===== src/rtl/bus_conv_pkg.sv =====
// Shared types and helpers for the bus width converters.
package bus_conv_pkg;

  typedef enum logic {
    IDLE,
    SEND
  } state_t;

  // Maps a beat number onto the physical slice position of the wide word.
  function automatic int slice_idx(
    input int cnt,
    input int last,
    input bit msb_first
  );
    return msb_first ? (last - cnt) : cnt;
  endfunction

endpackage


===== src/rtl/bus_slice_sel.sv =====
// Combinational wide-to-narrow slice selector.
module bus_slice_sel
  import bus_conv_pkg::*;
#(
  parameter int NARROW_WIDTH = 32,
  parameter int RATIO_LOG    = 2
) (
  input  logic [NARROW_WIDTH*(2**RATIO_LOG)-1:0] data,
  input  logic [RATIO_LOG-1:0]                   idx,
  input  logic                                   msb_first,
  output logic [NARROW_WIDTH-1:0]                slice
);

  localparam int NB = 2 ** RATIO_LOG;

  logic [RATIO_LOG-1:0] sel;

  always_comb begin
    sel   = RATIO_LOG'(slice_idx(32'(idx), NB - 1, msb_first));
    slice = data[sel*NARROW_WIDTH +: NARROW_WIDTH];
  end

endmodule


===== src/rtl/wide_to_narrow_conv.sv =====
// Wide-to-narrow bus converter with per-word beat count.
// Optional out_last port enabled by defining W2N_LAST_EN.
module wide_to_narrow_conv
  import bus_conv_pkg::*;
#(
  parameter int NARROW_WIDTH = 32,
  parameter int RATIO_LOG    = 2,
  parameter bit MSB_FIRST    = 1'b0
) (
  input  logic                                   clk,
  input  logic                                   rst_n,
  input  logic [NARROW_WIDTH*(2**RATIO_LOG)-1:0] in_data,
  input  logic [RATIO_LOG-1:0]                   in_beats_m1,
  input  logic                                   in_valid,
  output logic                                   in_ready,
  output logic [NARROW_WIDTH-1:0]                out_data,
  output logic                                   out_valid,
  input  logic                                   out_ready,
  output logic                                   busy
`ifdef W2N_LAST_EN
  ,
  output logic                                   out_last
`endif
);

  localparam int W = NARROW_WIDTH * (2 ** RATIO_LOG);

  state_t               state;
  logic [RATIO_LOG-1:0] cnt;
  logic [RATIO_LOG-1:0] hold_m1;
  logic [W-1:0]         hold_data;
  logic                 last_beat;
  logic                 in_fire;
  logic                 out_fire;

  assign out_valid = (state == SEND);
  assign busy      = out_valid;
  assign last_beat = (cnt == hold_m1);
  assign out_fire  = out_valid & out_ready;
  // Ready on the last beat lets the next word reload with no bubble.
  assign in_ready  = (state == IDLE) | (out_fire & last_beat);
  assign in_fire   = in_valid & in_ready;

`ifdef W2N_LAST_EN
  assign out_last = out_valid & last_beat;
`endif

  always_ff @(posedge clk or negedge rst_n) begin
    if (!rst_n) begin
      state     <= IDLE;
      cnt       <= '0;
      hold_m1   <= '0;
      hold_data <= '0;
    end else if (in_fire) begin
      state     <= SEND;
      cnt       <= '0;
      hold_m1   <= in_beats_m1;
      hold_data <= in_data;
    end else if (out_fire) begin
      if (last_beat) begin
        state <= IDLE;
      end else begin
        cnt <= cnt + 1'b1;
      end
    end
  end

  bus_slice_sel #(
    .NARROW_WIDTH(NARROW_WIDTH),
    .RATIO_LOG   (RATIO_LOG)
  ) u_sel (
    .data     (hold_data),
    .idx      (cnt),
    .msb_first(MSB_FIRST),
    .slice    (out_data)
  );

endmodule


===== config.mk =====
export PLATFORM = asap7
export DESIGN_NAME = wide_to_narrow_conv
export DESIGN_NICKNAME = d
export VERILOG_FILES = /design/src/rtl/bus_conv_pkg.sv /design/src/rtl/bus_slice_sel.sv /design/src/rtl/wide_to_narrow_conv.sv
export SDC_FILE = /design/constraint.sdc
export NUM_CORES = 1
export LEC_CHECK = 0
export BUFFER_PORTS_ARGS = -buffer_cell BUFx3_ASAP7_75t_R
export CORE_MARGIN = 0.75
export CORE_UTILIZATION = 25
export CORNER = BC
export CTS_CLUSTER_DIAMETER = 15
export DETAILED_ROUTE_END_ITERATION = 12
export HOLD_SLACK_MARGIN = 8.0
export SYNTH_ARGS = -nofsm -noshare
export SYNTH_HDL_FRONTEND = slang
export SYNTH_SLANG_ARGS = --single-unit

===== constraint.sdc =====
# times in ps, capacitances in fF
create_clock -name clk -period 190 [get_ports clk]
set_input_delay 28.5 -clock clk [delete_from_list [all_inputs] [get_ports clk]]
set_output_delay 28.5 -clock clk [all_outputs]
set_load 0.5 [all_outputs]

# After elaboration in Yosys (flattened, before gate mapping)
# Cells that the tools add are included.
[word_totals] out_inout_bits=35 mem_bits_ro=0 ram_bits=0 latchBits=0 regBits=133 elab_cells=23 in_bits=134 mem_count=0
[op_classes] magnitude_cmp=0 div_mod_pow=0 add_sub_neg=1 shifts=1 n_bitwise=5 mul=0 reduce_logical=4 n_mux=6 eq_ne=2
[ops] cell="$shiftx A128 B8 Y32" n=1
[ops] cell="$mux W2" n=3
[ops] cell="$reduce_and A2 Y1" n=2
[ops] cell="$reduce_bool A2 Y1" n=2
[ops] cell="$and A1 B1 Y1" n=3
[ops] cell="$mux W1" n=3
[ops] cell="$add A2 B1 Y2 const B" n=1
[ops] cell="$eq A2 B2 Y1" n=1
[ops] cell="$ne A2 B1 Y1 const B" n=1
[ops] cell="$not A1 Y1" n=1
[ops] cell="$or A1 B1 Y1" n=1

# Depth between registers and ports, before layout
# Gate-level depths: netlist (run 1).
[logic_depth] depth_word=6 depth_mapped=8 ltp_nobuf=4

# Cells and area by module
# Synthesis (run 1) repeated with hierarchy kept, for this count alone.
[unflattened] cells_unflattened=789 area_unflattened_um2=103.941
[by_module_without_submodules] module="wide_to_narrow_conv" n_inst=1 area_per_inst_um2=84.360 cells_per_inst=575 seq_area_each_um2=50.418
[by_module_without_submodules] module="bus_slice_sel" n_inst=1 area_per_inst_um2=19.581 cells_per_inst=214 seq_area_each_um2=0.000

# Worst setup path after synthesis (run 1)
# OpenSTA, ideal clock, no wires.
[synth_timing] kind="register to register" start="register cnt[1]" end="register hold_m1[0]" synth_period_minus_slack_ps=183.7 t_arrival_ps=169.0 required_time_ps=175.3 path_buffers=4 stages_incl_launch_ff=9 path_slack_ps=6.3 cell_sequence="DFFASRHQNx1 > BUFx6f > XNOR2x1 > AO32x1 > BUFx3 > BUFx12f > BUFx12f > NOR2x1 > AO21x1"
[synth_via] elab_chain_len=4
[synth_lines] element="start: declaration" line="wide_to_narrow_conv.sv:29" source="logic [RATIO_LOG-1:0] cnt;"
[synth_lines] element="start signal: assignment" line="wide_to_narrow_conv.sv:63" source="cnt <= cnt + 1'b1;"
[synth_lines] element="$eq A2 B2 Y1" line="wide_to_narrow_conv.sv:38" source="assign last_beat = (cnt == hold_m1);"
[synth_lines] element="$and A1 B1 Y1" line="wide_to_narrow_conv.sv:41" source="assign in_ready = (state == IDLE) | (out_fire & last_beat);"
[synth_lines] element="$or A1 B1 Y1" line="wide_to_narrow_conv.sv:41"
[synth_lines] element="$and A1 B1 Y1" line="wide_to_narrow_conv.sv:42" source="assign in_fire = in_valid & in_ready;"
[synth_lines] element="end signal: assignment" line="wide_to_narrow_conv.sv:57" source="hold_m1 <= in_beats_m1;"
[synth_lines] element="end: declaration" line="wide_to_narrow_conv.sv:30" source="logic [RATIO_LOG-1:0] hold_m1;"
# Every way passes these cells.
# A chain may end at the register's enable or synchronous reset.

# Final worst setup path (run 1)
[layout_timing] start="register cnt[0]" end="output out_data[16]"
[layout_via] elab_chain_len=1
[layout_lines] element="$shiftx A128 B8 Y32" line="bus_slice_sel.sv:20" source="slice = data[sel*NARROW_WIDTH +: NARROW_WIDTH];"
[layout_lines] element="end: declaration" line="wide_to_narrow_conv.sv:16" source="output logic [NARROW_WIDTH-1:0] out_data,"
# Every way passes these cells.

==> flow_summary_export.csv, run 1 <==
group,metric,value,unit
grt,grt_start_max_net_pins,32,
sta,hold_slack,12.38,ps
grt,via_count_of_the_first_global_routing_pass,8148,
cells_and_area,antennaDiodeCount,0,
die,die_area,454.1,um2
setup_path,critPathRequiredTime,162,ps
synth,yosysWarningCount,1,
routing,vias,9522,
setup_path,setup.reg_to_reg.worst_slack,-32,ps
power_and_ir_drop,vdd.ir_drop.worst,9.727,mV
synth,mappedNetlistArea,98.11,um2
run_status,failed_checks,"negative setup slack",
die,die_x,21.31,um
placed_design,place_worst_setup_slack,-0.4202,ps
clock_network,clk_root_buffer_cell,"BUFx4",
sta,finalSetupViolations,163,
setup_path,timing.setup.critical_path_class,"reg -> out",
sta,min_period,249.6,ps
setup_path,critical_path.max_fanout,12,
clock_network,clkSlewWorstSetupHoldPaths,11,ps
synth,yosys_reg_bits,133,
clock_network,cts_tree,"built",
routing,drt-pass1-iter-count,3,
cells_and_area,postLayoutCellArea,177.5,um2
routing,ant_nets,0,
die,placementRows,73,
power_and_ir_drop,power_density,49230,nW/um2
die,fp.dieH,21.31,um
routing,finalWirelength,2974,um
placed_design,gpl.final_weighted_congestion,0.5343,
sta,finalClockSkew,2.727,ps
worst_hold_path,hp-class,"in -> reg",
synth,post_synth.cell_area_avg,0.1491,um2
die,core_region_area,389.5,um2
clock_network,clock-sinks,133,
grt,global_route.usage.total,0.07175,
sta,slew_limit_fails,0,
clock_network,cts-buffers-inserted,17,
sta,maxSlewHeadroom,0.7911,
cells_and_area,layout_cell_share_with_drive_strength_beyond_1,0.6261,
sta,layout_worst_path_cycle_share,1.314,
setup_path,critical_path.endpoint_type,"output pin",
sta,rsz0062_at_grt,"yes",
clock_network,htreeDepth,4,
placed_design,portBuffers,168,
synth,synth.lib_cells_used.distinct,23,
routing,routedWlPerCell,1.839,um
sta,worst_slew_pin_slew,66.86,ps
flow_run,max-cap-violations,0,
routing,drtIter0Drc,152,
power_and_ir_drop,p_leak,101.7,nW
run_status,outcome,"finished, violations left",
clock_network,clock_tree.buffer_depth,2,
sta,fmax,4007,MHz
routing,detail_route.drc_violations,0,
cells_and_area,finalNetCount,1592,
grt,global_route_wire_length_before_repair,4102,um
placed_design,dpl-instance-area,122.6,um2
die,floorplan.io_pins,169,
cells_and_area,post-route-util,0.4558,
setup_path,timing.critical_path.arrival,221,ps
die,effective_utilization_at_floorplan,0.2519,
synth,synthesis.instances,658,
routing,vias_per_cell,5.889,
clock_network,source_to_sink_clock_delay_at_the_later_pin_of_the_worst_skew_pair,63,ps
setup_path,cp-start-kind,"flip-flop",
grt,globalRouteOverflowTotal,0,
sta,setup_ws,-59.58,ps
sta,final_hold_viol_count,0,
cells_and_area,area_delta_synth_final,80.96,%
synth,synth-seq-area-share,0.5139,
placed_design,detailedPlacementHpwl,1674,um
-- power breakdown --
part / switching, mW / internal (mW) / total, mW
registers: 0.616 / 1.85 / 2.47
clock network: 0.436 / 0.742 / 1.18
logic: 2.09 / 3.01 / 5.10
total: 3.14 / 5.60 / 8.74
-- logic make-up (layout without fill, tap and decap cells) --
group,count (synthesis),count (layout),share of synthesized area
AO/OA/AOI/OAI,234,234,0.2303
AND/OR/NAND/NOR,200,200,0.1785
flip-flops,133,133,0.5139
buffers and inverters,88,769,0.07326
XOR/XNOR,2,2,0.003567
other,1,133,0.0004458
-- through the flow --
stage / TNS (ps) / instances / power, mW
after floorplan: 0 / 790 / 5.111
after global placement: 0 / 1098 / 5.891
after detailed placement: -0.6172 / 1098 / 5.914
after global routing: -5534 / 1617 / 9.032
after CTS: -4454 / 1399 / 7.777
final: -4403 / 1617 / 8.740
-- sequential cells by signal, summed over array words and instances (netlist names) --
register   flops
busy           1
cnt            2
hold_data    128
hold_m1        2
-- critical path, cell delays in order (launching register included) --
cell         delay, ps
DFFASRHQNx1         48
BUFx6f              21
BUFx6f              18
NAND2x1              7
OA211x2             26
AO21x1              16
BUFx3               13
-- cells in the mapped netlist (all sizes together) --
cell type / count / area [um2]
AND2: 2 / 0.1750
AO21: 164 / 14.35
AO22: 1 / 0.1312
AO221: 1 / 0.1458
AO32: 1 / 0.1166
AOI21: 1 / 0.1166
AOI211: 1 / 0.1750
BUF: 51 / 5.570
DFFASRHQN: 133 / 50.42
INV: 37 / 1.618
NAND2: 34 / 2.974
NOR2: 131 / 11.46
OA21: 1 / 0.1021
OA211: 32 / 3.732
OAI21: 32 / 3.732
OR2: 32 / 2.799
OR4: 1 / 0.1021
TIEHI: 1 / 0.04374
XNOR2: 2 / 0.3499
-- worst paths after layout --
| path | startpoint | end | cells past startpoint |
|---|---|---|---|
| worst max-delay path | cnt[0] | out_data[16] | 6 |
| worst min-delay path | in_data[58] | hold_data[58] | 5 |
| worst max register to register | cnt[1] | hold_data[94] | 9 |
| worst min register to register | hold_data[43] | hold_data[43] | 2 |
| max in group asynchronous | rst_n | hold_data[82] | 5 |
| min in group asynchronous | rst_n | hold_data[73] | 5 |
-- area by class of cell --
type	instances	area [um2]
repair buffers	700	62.48
tie cells	133	5.817
multi-input cells	436	47.47
fillers	1658	212.0
well taps	146	4.257
flip-flops and latches	133	50.42
clock inverters	5	0.3937
inverters	37	1.662
clock buffers	27	5.045
-- metal layers --
| metal | up-vias | wire length (um) | track usage |
|---|---|---|---|
| M1 | 3634 | - | - |
| M2 | 5183 | 1086 | 0.1640 |
| M3 | 584 | 1537 | 0.1415 |
| M4 | 119 | 248 | 0.02286 |
| M5 | 2 | 101 | 0.02374 |
| M6 | 0 | 0 | 0 |
| M7 | - | 0 | 0 |
-- layout by cell type (no fill, tap or decap), drive strengths merged --
cell type / Yosys / final
INV: 37 / 42
XNOR2: 2 / 2
OA21: 1 / 1
OR4: 1 / 1
DFFASRHQN: 133 / 133
NAND2: 34 / 34
OA211: 32 / 32
TIEHI: 1 / 133
OAI21: 32 / 32
NOR2: 131 / 131
OR2: 32 / 32
AOI211: 1 / 1
AND2: 2 / 2
AO21: 164 / 164
AO22: 1 / 1
AO32: 1 / 1
AOI21: 1 / 1
BUF: 51 / 727
AO221: 1 / 1
-- what timing repair did --
action	in CTS	in global routing
setup endpoints to repair	96	164
cloned	22	8
hold buffers	234	206
setup buffers	13	8
hold endpoints to repair	199	132
resized for setup	76	166
pin swaps	8	12
Note: power is estimated with default switching activity, not from simulation.
==> run 2, diff against run 1 <==
MAX_ROUTING_LAYER = M5   (was default)
==> run 2 against run 1 <==
  * The run still ends with negative setup slack unresolved
  * Sequential power about the same
  * Routed wire length rose by 3.8%
  * Global-route usage increased by 2.5 points
  * First-iteration DRC count up 22%
  * Non-clock buffer count down 4
  * Register-to-register slack about the same
  * Sequential share of layout area up 0.063 points
  * Maximum frequency fell by 1.1%
  * Cell count is 0.31% lower
  * Count of clock-buffer cells in the layout is 1 higher
  * Critical path depth did not move
  * Power fell by 0.21%
  * Critical path type unchanged
  * Critical endpoint is now out_data[7]
==> flow_summary_export.csv, run 2 (synthesis gave the netlist of run 1 again) <==
group,metric,value,unit
run_status,outcome,"finished, violations left",
run_status,failed_checks,"negative setup slack",
clock_network,clock-sinks,133,
grt,via_count_of_the_first_global_routing_pass,8425,
clock_network,clk_root_buffer_cell,"BUFx4",
clock_network,htreeDepth,4,
cells_and_area,top_regs,"hold_data (128), cnt (2), hold_m1 (2)",
placed_design,gpl.final_weighted_congestion,0.5858,
setup_path,critical-path-slowest-cell,"DFFASRHQNx1",
power_and_ir_drop,internal_power,5.556,mW
routing,vias_per_cell,5.895,
cells_and_area,largest_reg_flops,128,
sta,worst_slew_pin_slew,64.57,ps
clock_network,source_to_sink_clock_delay_at_the_later_pin_of_the_worst_skew_pair,64,ps
setup_path,cp-start-kind,"flip-flop",
routing,routedWlPerCell,1.915,um
routing,ant_nets,0,
setup_path,timing.setup.critical_path_class,"reg -> out",
setup_path,worstPathCellList,"BUFx3 -> BUFx6f -> NAND2x1 -> OA211x2 -> AO21x1 -> BUFx3",
placed_design,placedCellCount,1098,
sta,setup_ws,-62.27,ps
die,core_region_area,389.5,um2
routing,detail_route.drc_violations,0,
routing,drt-pass1-iter-count,4,
routing,vias,9502,
routing,finalWirelength,3087,um
power_and_ir_drop,power.switching_fraction,0.3630,
cells_and_area,mostFrequentLayoutCells,"BUFx2 (440), BUFx3 (193), AO21x1 (164)",
sta,final_hold_viol_count,0,
power_and_ir_drop,seq_power_share,0.284,
power_and_ir_drop,netSwitchingPower,3.166,mW
sta,fmax,3964,MHz
clock_network,clkSlewWorstSetupHoldPaths,11,ps
die,floorplan.io_pins,169,
sta,hold_slack,12.44,ps
setup_path,critPathRequiredTime,162,ps
cells_and_area,fillerInstances,1679,
power_and_ir_drop,p_leak,101.1,nW
setup_path,critical_path.endpoint_type,"output pin",
cells_and_area,area_delta_synth_final,80.56,%
flow_run,max-cap-violations,0,
setup_path,crit_path_frequent_cell,"BUFx3",
power_and_ir_drop,vdd.ir_drop.worst,9.877,mV
cells_and_area,regMostFlops,"hold_data",
die,effective_utilization_at_floorplan,0.2519,
die,die_x,21.31,um
grt,globalRouteOverflowTotal,0,
die,placementRows,73,
power_and_ir_drop,power_density,49240,nW/um2
sta,min_period,252.3,ps
routing,drtIter0Drc,185,
setup_path,timing.critical_path.arrival,224,ps
clock_network,cts_tree,"built",
clock_network,clock_tree.buffer_depth,2,
sta,layout_worst_path_cycle_share,1.328,
grt,global_route_wire_length_before_repair,4249,um
die,fp.dieH,21.31,um
power_and_ir_drop,combPwrFrac,0.588,
sta,finalSetupViolations,163,
cells_and_area,layout.cells.most_common,"BUFx2",
sta,slew_limit_fails,0,
cells_and_area,antennaDiodeCount,0,
cells_and_area,finalNetCount,1589,
sta,maxSlewHeadroom,0.7982,
clock_network,cts-buffers-inserted,17,
cells_and_area,layout_cell_share_with_drive_strength_beyond_1,0.6317,
placed_design,place_worst_setup_slack,-0.8401,ps
placed_design,detailedPlacementHpwl,1682,um
cells_and_area,non_filler_instances,1612,
placed_design,portBuffers,168,
setup_path,timing.critical_path.slowest_cell_delay,52,ps
setup_path,critical_path.max_fanout,11,
grt,global_route.usage.total,0.09701,
worst_hold_path,hp-class,"in -> reg",
power_and_ir_drop,clock_power_share,0.128,
sta,rsz0062_at_grt,"yes",
grt,grt_start_max_net_pins,32,
sta,finalClockSkew,3.538,ps
die,die_area,454.1,um2
run 2: per-layer routing:
layer / up-vias / wire, um / global-route usage
M6: 0 / 0 / -
M4: 124 / 257 / 0.02081
M2: 5137 / 1119 / 0.1701
M1: 3630 / - / -
M7: - / 0 / -
M3: 611 / 1593 / 0.1489
M5: 0 / 116 / 0.02525
run 2: per-stage QoR:
stage	power [mW]	TNS (ps)	utilization	area [um2]
2_1_floorplan	5.111	0	-	103.9
3_3_place_gp	5.891	0	0.3147	122.6
3_5_place_dp	5.911	-3.568	0.3147	122.6
4_1_cts	8.081	-4459	0.4010	156.2
5_1_grt	9.019	-6286	0.4548	177.1
6_report	8.722	-5212	0.4548	177.1
run 2: repair_timing:
item / CTS / global route
pin swaps: 12 / 7
resized for setup: 145 / 110
setup buffers: 16 / 8
endpoints found under the hold margin: 190 / 133
hold buffers: 236 / 198
endpoints found under the setup margin: 132 / 165
cloned: 30 / 4
run 2: final timing paths:
check,startpoint,to,slack (ps),depth (start not counted)
setup / recovery,cnt[0],out_data[7],-62,6
hold / removal,in_data[60],hold_data[60],12,5
setup reg to reg,cnt[0],hold_data[76],-32,8
hold reg to reg,hold_data[58],hold_data[58],53,2
max in group asynchronous,rst_n,hold_data[114],138,5
min in group asynchronous,rst_n,hold_data[73],18,5
run 2: power groups by stage:
stage	registers, mW	logic (mW)	clock network, mW
2_1_floorplan	2.26	2.85	0
3_3_place_gp	2.31	3.58	0
3_5_place_dp	2.31	3.60	0
4_1_cts	2.36	4.58	1.14
5_1_grt	2.51	5.33	1.17
6_report	2.48	5.13	1.12
run 2: layout make-up:
cell class / count / area (um2) / share of cell area
Tap cell: 146 / 4.257 / 0.02403
Clock inverter: 2 / 0.1458 / 0.0008230
Clock buffer: 28 / 4.943 / 0.02790
Tie cell: 133 / 5.817 / 0.03284
Sequential cell: 133 / 50.42 / 0.2846
Multi-Input combinational cell: 437 / 48.19 / 0.2720
Inverter: 37 / 1.677 / 0.009465
Timing Repair Buffer: 696 / 61.70 / 0.3483
run 2: worst max-delay path: cells and delay by family (launching register included):
family	cells	cell delay [ps]
simple gates	1	7
compound gates	2	44
buf+inv	3	54
flops	1	52
==> run 3, diff against run 2 <==
CORE_ASPECT_RATIO = 1.2   (was default)
==> run 3 against run 2 <==
  * The run still ends with negative setup slack unresolved
  * Non-clock buffer count shrank 38
  * First-iteration DRC count decreased by 22%
  * Register-to-register slack got worse by 7 ps
  * Combinational power about the same
  * Global-route usage grew 0.20 points
  * Design area grew 0.24%
  * Power increased by 5.0%
  * Hold slack got worse by 1.1 ps
  * Cell count fell by 1.4%
  * Clock skew is 4.6 ps higher
  * Sequential cell count unchanged
  * Critical path type unchanged
  * Largest power group unchanged
  * Highest routed layer unchanged
==> flow_summary_export.csv, run 3 (synthesis gave the netlist of run 1 again) <==
group,metric,value,unit
sta,setup_ws,-53.99,ps
sta,fin_setup_tns,-5297,ps
routing,detailroute.wirelength.m4,185,um
power_and_ir_drop,seq_power_share,0.269,
sta,rsz0062_at_grt,"yes",
run_status,outcome,"finished, violations left",
grt,global_route_wire_length_before_repair,4281,um
worst_hold_path,hp-class,"in -> async",
routing,vias_per_cell,5.782,
setup_path,timing.critical_path.arrival,215,ps
clock_network,cts_tree,"built",
die,die_x,19.58,um
cells_and_area,antennaDiodeCount,0,
placed_design,portBuffers,168,
routing,finalWirelength,3010,um
die,fp.dieH,23.20,um
die,placementRows,80,
setup_path,worstPathCellList,"BUFx6f -> BUFx6f -> NAND2x1 -> OA211x2 -> AO21x1 -> BUFx3",
clock_network,htreeDepth,4,
routing,drt-pass1-iter-count,4,
die,core_region_area,389.6,um2
routing,wl_m3,1596,um
sta,worst_slew_pin_slew,73.47,ps
setup_path,timing.setup.critical_path_class,"reg -> out",
clock_network,clkSlewWorstSetupHoldPaths,10,ps
cells_and_area,top_regs,"hold_data (128), cnt (2), hold_m1 (2)",
placed_design,gpl.final_weighted_congestion,0.5938,
power_and_ir_drop,netSwitchingPower,3.246,mW
placed_design,placedCellCount,1111,
setup_path,critPathRequiredTime,162,ps
cells_and_area,layout_cell_share_with_drive_strength_beyond_1,0.6165,
power_and_ir_drop,clock_power_share,0.171,
run_status,failed_checks,"negative setup slack",
sta,slew_limit_fails,0,
clock_network,source_to_sink_clock_delay_at_the_later_pin_of_the_worst_skew_pair,63,ps
cells_and_area,largest_reg_flops,128,
sta,finalClockSkew,8.176,ps
routing,drtIter0Drc,144,
sta,fmax,4098,MHz
die,die_area,454.3,um2
setup_path,crit_path_frequent_cell,"BUFx6f",
power_and_ir_drop,post-layout-total-power,9.162,mW
setup_path,critical_path.endpoint_type,"output pin",
power_and_ir_drop,p_leak,103.0,nW
grt,globalRouteOverflowTotal,0,
sta,finalSetupViolations,163,
cells_and_area,regMostFlops,"hold_data",
cells_and_area,post-route-util,0.4558,
cells_and_area,finalNetCount,1550,
sta,min_period,244.0,ps
grt,grt_start_max_net_pins,38,
sta,layout_worst_path_cycle_share,1.284,
die,effective_utilization_at_floorplan,0.2518,
setup_path,critical-path-slowest-cell,"DFFASRHQNx1",
power_and_ir_drop,power_density,51600,nW/um2
setup_path,critical_path.max_fanout,15,
clock_network,cts-buffers-inserted,17,
power_and_ir_drop,internal_power,5.916,mW
cells_and_area,layout.cells.most_common,"BUFx2",
grt,global_route.usage.total,0.09897,
cells_and_area,area_delta_synth_final,80.99,%
power_and_ir_drop,combPwrFrac,0.559,
grt,via_count_of_the_first_global_routing_pass,8533,
cells_and_area,mostFrequentLayoutCells,"BUFx2 (400), BUFx3 (187), AO21x1 (164)",
setup_path,timing.critical_path.slowest_cell_delay,45,ps
routing,vias,9188,
routing,detail_route.drc_violations,0,
power_and_ir_drop,vdd.ir_drop.worst,12.53,mV
cells_and_area,non_filler_instances,1589,
clock_network,clock-sinks,133,
sta,maxSlewHeadroom,0.7704,
routing,ant_nets,0,
sta,final_hold_viol_count,0,
placed_design,detailedPlacementHpwl,1714,um
routing,routedWlPerCell,1.894,um
clock_network,clock_tree.buffer_depth,2,
die,floorplan.io_pins,169,
flow_run,max-cap-violations,0,
routing,m2_length,1105,um
power_and_ir_drop,power.switching_fraction,0.3543,
setup_path,cp-start-kind,"flip-flop",
clock_network,clk_root_buffer_cell,"BUFx8",
## run 3: cell type report
type	instances	area, um2
Fill cell	1648	212.0
Timing Repair Buffer	658	59.95
Sequential cell	133	50.42
Multi-Input combinational cell	436	47.65
Clock buffer	24	6.721
Tie cell	133	5.817
Tap cell	160	4.666
Inverter	37	1.633
Clock inverter	8	0.7144
## run 3: worst max-delay path: cells and delay by family, from the launching register on
family / cells / cell delay (ps)
buffers and inverters: 3 / 55
DFF: 1 / 45
AOI/OAI and AO/OA: 2 / 44
and+or+nand+nor: 1 / 8
## run 3: final timing paths
| check | start | endpoint | slack [ps] | cells after the start |
|---|---|---|---|---|
| worst max-delay path | cnt[0] | out_data[9] | -54 | 6 |
| worst min-delay path | rst_n | hold_data[61] | 11 | 4 |
| worst max register to register | cnt[0] | hold_data[104] | -39 | 9 |
| worst min register to register | hold_data[41] | hold_data[41] | 51 | 2 |
| max in group asynchronous | rst_n | hold_data[106] | 143 | 4 |
| min in group clk | in_data[30] | hold_data[30] | 13 | 5 |
## run 3: power by group through the flow
stage	Combinational (mW)	Sequential, mW	Clock (mW)
after floorplan	2.85	2.26	0
after global placement	3.62	2.31	0
after detailed placement	3.65	2.31	0
after CTS	4.79	2.39	1.59
after global routing	5.33	2.50	1.63
final	5.12	2.47	1.57
## run 3: repair_timing
item,in CTS,in global routing
hold endpoints to repair,155,132
cloned,29,1
resized for setup,159,71
pin swaps,8,7
setup endpoints to repair,133,162
setup buffers,16,7
hold buffers,239,160
## run 3: metal layers
layer  vias to the layer above  global-route usage  share of wire
M7                           -                   -              0
M6                           0                   -              0
M5                           0             0.02515          0.041
M4                         122             0.02126          0.061
M3                         484              0.1635           0.53
M2                        5032              0.1596           0.37
M1                        3550                   -              -
## run 3: through the flow
| stage | hold WS, ps | worst slack [ps] | cell area [um2] |
|---|---|---|---|
| after floorplan | 11.60 | 6.290 | 103.9 |
| after global placement | 37.10 | 1.667 | 123.4 |
| after detailed placement | 35.24 | -0.8986 | 123.4 |
| after CTS | -20.58 | -56.81 | 161.7 |
| after global routing | 10.50 | -61.93 | 177.6 |
| final | 11.33 | -53.99 | 177.6 |
